==> src/rtl/operand_pair_stager.sv <==
// Collects two operand bytes, presents them to an external 8-bit adder, and
// registers the 9-bit sum for a valid/ready consumer; counts consumed results.
module operand_pair_stager #(
    parameter int CNT_W = 8
) (
    input  logic             clk,
    input  logic             rst_n,
    input  logic             in_valid,
    input  logic [7:0]       in_data,
    input  logic             in_last,
    output logic             in_ready,
    output logic [7:0]       add_a,
    output logic [7:0]       add_b,
    input  logic [8:0]       add_sum,
    output logic             out_valid,
    output logic [8:0]       out_sum,
    input  logic             out_ready,
    output logic [CNT_W-1:0] pair_count,
    output logic [1:0]       state_dbg
);

    // Handshake: a byte moves on in_valid && in_ready, a result moves on
    // out_valid && out_ready; neither valid waits on its ready, and out_valid
    // plus out_sum hold steady until the result is taken.
    typedef enum logic [1:0] {
        A_WAIT = 2'd0,
        B_WAIT = 2'd1,
        CALC   = 2'd2,
        OUT    = 2'd3
    } state_t;

    state_t     state;
    state_t     state_nxt;
    logic [7:0] a_reg;
    logic [7:0] b_reg;
    logic [8:0] sum_reg;
    logic       in_fire;
    logic       out_fire;

    assign in_fire  = in_valid && in_ready;
    assign out_fire = out_valid && out_ready;

    always_ff @(posedge clk) begin
        if (!rst_n) begin
            state <= A_WAIT;
        end else begin
            state <= state_nxt;
        end
    end

    always_comb begin
        state_nxt = state;
        case (state)
            A_WAIT:  if (in_fire) state_nxt = in_last ? CALC : B_WAIT;
            B_WAIT:  if (in_fire) state_nxt = CALC;
            CALC:    state_nxt = OUT;
            OUT:     if (out_ready) state_nxt = A_WAIT;
            default: state_nxt = A_WAIT;
        endcase
    end

    always_comb begin
        in_ready  = 1'b0;
        out_valid = 1'b0;
        case (state)
            A_WAIT:  in_ready  = 1'b1;
            B_WAIT:  in_ready  = 1'b1;
            OUT:     out_valid = 1'b1;
            default: begin
                in_ready  = 1'b0;
                out_valid = 1'b0;
            end
        endcase
    end

    // A lone final byte pairs with zero so the adder passes it through.
    always_ff @(posedge clk) begin
        if (!rst_n) begin
            a_reg      <= '0;
            b_reg      <= '0;
            sum_reg    <= '0;
            pair_count <= '0;
        end else begin
            if (state == A_WAIT && in_fire) begin
                a_reg <= in_data;
                if (in_last) b_reg <= '0;
            end
            if (state == B_WAIT && in_fire) b_reg <= in_data;
            if (state == CALC) sum_reg <= add_sum;
            if (out_fire) pair_count <= pair_count + 1'b1;
        end
    end

    assign add_a     = a_reg;
    assign add_b     = b_reg;
    assign out_sum   = sum_reg;
    assign state_dbg = state;

endmodule

==> config.mk <==
export PLATFORM = ihp-sg13g2
export DESIGN_NAME = operand_pair_stager
export DESIGN_NICKNAME = d
export VERILOG_FILES = /design/src/rtl/operand_pair_stager.sv
export SDC_FILE = /design/constraint.sdc
export NUM_CORES = 1
export LEC_CHECK = 0
export ABC_AREA = 0
export BUFFER_PORTS_ARGS = -buffer_cell sg13g2_buf_2
export CAP_MARGIN = 10
export CORE_MARGIN = 18
export CORE_UTILIZATION = 30
export CTS_BUF_LIST = sg13g2_buf_8
export DETAILED_ROUTE_END_ITERATION = 8
export MAX_ROUTING_LAYER = Metal4
export SETUP_SLACK_MARGIN = 0.02
export SLEW_MARGIN = 20
export SYNTH_ARGS = -nofsm -noshare
export SYNTH_HDL_FRONTEND = slang
export SYNTH_SLANG_ARGS = --single-unit
==> constraint.sdc <==
create_clock -name clk -period 1.2 [get_ports clk]
set_input_delay 0.24 -clock clk [delete_from_list [all_inputs] [get_ports clk]]
set_output_delay 0.24 -clock clk [all_outputs]
set_load 0.05 [all_outputs]
==> run metrics, run 1 <==
status complete, no violations; pin count of the biggest net entering global routing 9; max-fanout violation count 0; Leak 372 nW; # setup viols final 0; Peak VDD IR 3310 µV; Post-CTS Setup Repair Bufs 0; Initial DRT Pass Iterations 5; cts hold-fix bufs 0; CTS sink cnt 35; gr usage total 6.92%; Slew Viols, Final 0; crit path time final 1.10 ns; skew final 0.00262 ns; CTS root buffer buf_8; drt initial violations 44; PwrDens 704 nW/µm²; WP depth 3; maximum buffer depth of the clock tree 2; worst hold path depth 3; fin crit share 91.7%; antenna violations before repair 0; cell family with most CP delay buffers and inverters; WP buf/inv 2; fin worst setup slack 0.0999 ns; type of the most critical hold path in -> reg; setup_tns 0 ns; cells along the critical path buf_1, and2_1, buf_2; Synth Register Bits 35; Max Cap Viol 0; Hold Slack 0.243 ns; IO Pins 59; share of layout cells above drive strength 1 26.8%; Int Power 2.32 mW; CTS buffer count 9; CP endpoint kind output pin; Finished Cell Area 4090 µm²; placed insts 273; gpl congestion 0.628; Gate Count Post-Synth 167; H-tree depth 3; CTS tree done; die area 18500 µm²; Tapcell Cnt 0; sequential share of the synthesized area 57.1%; final hold vios 0; via/cell ratio 5.03; dpl hpwl 5110 µm; r2r worst-path depth 5; vias in the first global route 1529; placed cell areas 3850 µm²; combinational cell fraction of total power 11.1%; P_sw 563 µW; Yosys warnings 1; initial core utilization 30.8%; CP required 0.96 ns; Synth area leader dfrbpq_1; Area contributors post-synth dfrbpq_1, a21oi_1, o21ai_1; post-route antenna net violation count 0; Max Freq 909 MHz; Tightest Pin Transition 0.261 ns; # DRC 0; Avg Cell Area, Syn 18.0 µm²; Die Y 136 µm; Die W 136 µm; PortBufs 58; CP max stage cell dfrbpq_1; crit-path max FO 8; Clock transition at path regs 0.03 ns; Seq pwr share 57.8%; critical path arrival 0.86 ns; # diodes 0; grt ovf 0; # rows 26; Resize count post-CTS 0; CP peak stage delay 0.20 ns; DR WL/cell 22.5 µm; slew margin rel. 89.6%; Syn-to-layout area delta 36.1%; Final Instance Count excl. Fillers 287; global-route wire length before repair 9710 µm; Net Sw Frac 19.5%; Clock Latency Late Sink 0.17 ns; Netlist cell types 28; top cell type's share of synthesized area 57.1%; Routed WL 6450 µm; pre-CTS setup slack 0.146 ns; Core Region 9770 µm²; Critical Setup Path Class reg -> out; Clk pwr share 31.1%; RSZ-0062 raised after global routing false; vias 1445; critical path launch point type flip-flop; nets 306; cell area after synthesis 3000 µm²
==> state kept, by name, indices dropped and copies added (netlist names) <==
signal	cells
pair_count	8
out_sum	9
add_a	8
state_dbg	2
add_b	8
==> metrics by stage <==
step                      total power, mW  util [%]
after floorplan                      1.89         -
after global placement               1.99      39.4
after detailed placement             2.00      39.4
after CTS                            2.91      41.9
final                                2.88      41.9
after global routing                 2.99      41.9
==> cell families after synthesis <==
family                 synth area share, %
AND/OR/NAND/NOR                       19.9
XOR/XNOR                             0.967
AO/OA/AOI/OAI                         15.6
buffers and inverters                 4.41
multiplexers                          1.81
other                                0.242
flip-flops                            57.1
==> power groups by stage <==
stage	registers, mW	logic (mW)	clock network (mW)
CTS	1.66	0.318	0.923
floorplan	1.76	0.131	0
global route	1.67	0.345	0.973
global placement	1.68	0.314	0
finish	1.66	0.318	0.897
detailed placement	1.68	0.318	0
==> final timing paths <==
kind                 from         end  slack, ns
min reg2reg    out_sum[1]  out_sum[1]       0.30
min            add_sum[2]  out_sum[2]       0.24
max          state_dbg[0]   out_valid        0.1
max reg2reg  state_dbg[0]    add_b[4]       0.16
==> area by class of cell <==
| type | count | area (µm²) |
|---|---|---|
| fill | 626 | 5680 |
| sequential | 35 | 1710 |
| multi-input combinational | 116 | 1150 |
| timing repair buffer | 82 | 704 |
| tie | 35 | 254 |
| clock buffer | 9 | 212 |
| clock inverter | 5 | 27.2 |
| inverter | 5 | 27.2 |
==> Yosys cell counts, drive strengths merged <==
cell type  number
and2            4
xnor2           1
or3             3
tiehi           1
a21oi          30
nand2b         11
buf            10
nor2b           3
mux2            3
nand3b          8
nand3           9
a22oi           1
nor3            3
dfrbpq         35
inv             5
o21ai          19
nand2          11
nand4           2
nor2            6
xor2            1
a21o            1
==> tightest hold or removal path: stages <==
cell and delay (ns):
buf_2 0.06, nand2_1 0.03, a21oi_1 0.05
==> layer usage <==
metal   share of wire, %  up-vias  wire length, µm  track usage (%)
Metal5                 0        -                0                -
Metal2                50      631             3230             11.5
Metal1                 -      810                -                -
Metal3                50        4             3210             8.69
Metal4             0.078        0                5                0
==> placed cells by master (no fill, tap or decap), drive strengths merged <==
cell type and count:
buf 91, dfrbpq 35, tiehi 35, a21oi 30, o21ai 19, nand2 11
nand2b 11, inv 10, nand3 9, nand3b 8, nor2 6, and2 4
nor3 3, mux2 3, nor2b 3, or3 3, nand4 2, a21o 1
a22oi 1, xnor2 1, xor2 1
Power figures use the tool's default switching activity.
==> run 2, diff against run 1 <==
--- a/config.mk
+++ b/config.mk
@@ -6,13 +6,14 @@
 export NUM_CORES = 1
 export LEC_CHECK = 0
 export ABC_AREA = 0
-export BUFFER_PORTS_ARGS = -buffer_cell sg13g2_buf_2
+export BUFFER_PORTS_ARGS = -buffer_cell sg13g2_buf_4
 export CAP_MARGIN = 10
 export CORE_MARGIN = 18
 export CORE_UTILIZATION = 30
 export CTS_BUF_LIST = sg13g2_buf_8
 export DETAILED_ROUTE_END_ITERATION = 8
 export MAX_ROUTING_LAYER = Metal4
+export REMOVE_ABC_BUFFERS = 1
 export SETUP_SLACK_MARGIN = 0.02
 export SLEW_MARGIN = 20
 export SYNTH_ARGS = -nofsm -noshare
==> run 2 against run 1 <==
- hold slack got worse by 0.0073 ns
- critical path type is now reg -> reg
- via count shrank 1.4%
- count of clock-buffer cells in the layout stayed put
- wire length is 3.7% lower
- die area did not move
- cell area up 7.1%
- maximum frequency is 5.5% higher
- non-clock buffer count fell by 4
- global-route usage increased by 0.070 points
- combinational power is 9.1% higher
- power is 1.1% higher
- clock skew is essentially flat
==> run metrics, run 2 (synthesis gave the netlist of run 1 again) <==
global-route wire length before repair 9810 µm (was 9710 µm); FILL cells 620 (was 626); # rows 26 (unchanged); share of layout cells above drive strength 1 27.6% (was 26.8%); IO Pins 59 (unchanged); Die W 136 µm (unchanged); critical path arrival 1.08 ns (was 0.86 ns); cells along the critical path buf_1, buf_2, buf_1, nand3_1, a21oi_1 (was buf_1, and2_1, buf_2); skew final 0.00226 ns (was 0.00262 ns); footprint of the multi-input gates 1150 µm² (unchanged); Peak VDD IR 4010 µV (was 3310 µV); setup_tns 0 ns (unchanged); pin count of the biggest net entering global routing 9 (unchanged); Initial DRT Pass Iterations 4 (was 5); vias 1425 (was 1445); type of the most critical hold path in -> reg (unchanged); fin crit share 86.9% (was 91.7%); grt ovf 0 (unchanged); Finished Cell Area 4380 µm² (was 4090 µm²); Die Y 136 µm (unchanged); worst hold path depth 3 (unchanged); die area 18500 µm² (unchanged); placed cell areas 4140 µm² (was 3850 µm²); CTS buffer count 9 (unchanged); register-to-register setup slack 0.16 ns (about the same); hold_sp add_sum[3] (was add_sum[2]); post-route antenna net violation count 0 (unchanged); Clock transition at path regs 0.03 ns (about the same); CTS sink cnt 35 (unchanged); Resize count post-CTS 0 (unchanged); Most common cell on crit path buf_1; critical path launch point type flip-flop (unchanged); # DRC 0 (unchanged); crit path time final 1.04 ns (was 1.10 ns); R2R Path Start state_dbg[0] (unchanged); H-tree depth 3 (unchanged); CTS root buffer buf_8 (unchanged); cell family with most CP delay buffers and inverters (unchanged); CP max stage cell dfrbpq_1 (unchanged); dpl hpwl 4930 µm (was 5110 µm); DR WL/cell 21.9 µm (was 22.5 µm); Tightest Pin Transition 0.269 ns (was 0.261 ns); WP buf/inv 3 (was 2); crit-path max FO 8 (unchanged); slew margin rel. 89.3% (was 89.6%); drt initial violations 102 (was 44); PortBufs 58 (unchanged); vias in the first global route 1521 (was 1529); # setup viols final 0 (unchanged); # diodes 0 (unchanged); most frequent cells in the layout buf_4, dfrbpq_1, tiehi (was buf_2, dfrbpq_1, tiehi); Routed WL 6210 µm (was 6450 µm); Core Region 9770 µm² (unchanged); RSZ-0062 raised after global routing false (unchanged); antenna violations before repair 0 (unchanged); status complete, no violations (unchanged); PwrDens 665 nW/µm² (was 704 nW/µm²); Post-CTS Setup Repair Bufs 0 (unchanged); Leak 359 nW (was 372 nW); placed insts 269 (was 273); commonest non-fill, non-tap cell in the layout buf_4 (was buf_2); Largest register FFs 9 (unchanged); Max Cap Viol 0 (unchanged); gpl congestion 0.605 (was 0.628); r2r worst-path depth 5 (unchanged); Tapcell Cnt 0 (unchanged); Slew Viols, Final 0 (unchanged); Hold EP out_sum[3] (was out_sum[2]); Max Freq 959 MHz (was 909 MHz); CP endpoint kind flip-flop (was output pin); Final Instance Count excl. Fillers 283 (was 287); final hold vios 0 (unchanged); Syn-to-layout area delta 45.7% (was 36.1%); Register Area 1710 µm² (unchanged); gr usage total 6.99% (was 6.92%); CP required 1.24 ns (was 0.96 ns); max-fanout violation count 0 (unchanged); initial core utilization 30.8% (unchanged); via/cell ratio 5.04 (was 5.03); nets 302 (was 306); maximum buffer depth of the clock tree 2 (unchanged); reg2reg end add_b[6] (was add_b[4]); Final Util 44.8% (was 41.9%); CTS tree done (unchanged); Clock Latency Late Sink 0.17 ns (about the same); Critical Setup Path Class reg -> reg (was reg -> out); cts hold-fix bufs 0 (unchanged); CP peak stage delay 0.26 ns (was 0.20 ns)
## run 2: changes by cell type in the layout (fill, tap and decap cells not counted), sizes merged
cell	previous run	this run
buf	91	87
## run 2: worst max-delay path by stage
| stage | start | to | slack, ns | depth (start not counted) |
|---|---|---|---|---|
| floorplan | state_dbg[0] | pair_count[3] | -0.41 | 3 |
| global placement | out_ready | pair_count[2] | 0.18 | 6 |
| detailed placement | out_ready | pair_count[2] | 0.16 | 6 |
| CTS | state_dbg[0] | add_b[6] | 0.15 | 5 |
| global route | state_dbg[0] | add_b[6] | 0.06 | 5 |
| finish | state_dbg[0] | add_b[6] | 0.16 | 5 |
## run 2: worst register-to-register path, stage delays in order (launching register included)
cell and delay (ns):
dfrbpq_1 0.26, buf_1 0.20, buf_2 0.14, buf_1 0.12, nand3_1 0.10, a21oi_1 0.10
## run 2: stage by stage
stage	power, mW	worst slack (ns)	hold slack [ns]
6_report	2.91	0.157	0.235
3_3_place_gp	2.03	0.179	0.295
2_1_floorplan	1.87	-0.415	0.346
5_1_grt	3.03	0.0618	0.227
3_5_place_dp	2.03	0.164	0.296
4_1_cts	2.94	0.146	0.227
## run 2: area by class of cell
cell class / count / share of cell area [%]
Clock buffer: 9 / 4.85
Clock inverter: 5 / 0.622
Inverter: 5 / 0.622
Multi-Input combinational cell: 116 / 26.2
Sequential cell: 35 / 39.2
Tie cell: 35 / 5.80
Timing Repair Buffer: 78 / 22.7
## run 2: power by group
group	total, mW	internal (mW)	switching (mW)
clock	0.895	0.562	0.333
combinational	0.347	0.144	0.203
sequential	1.67	1.65	0.0235
## run 2: per-layer routing
metal / up-vias / routed length, µm / global-route usage, %
Metal5: - / 0 / -
Metal4: 0 / 42 / 0
Metal3: 11 / 2540 / 7.71
Metal2: 610 / 3630 / 13.0
Metal1: 804 / - / -
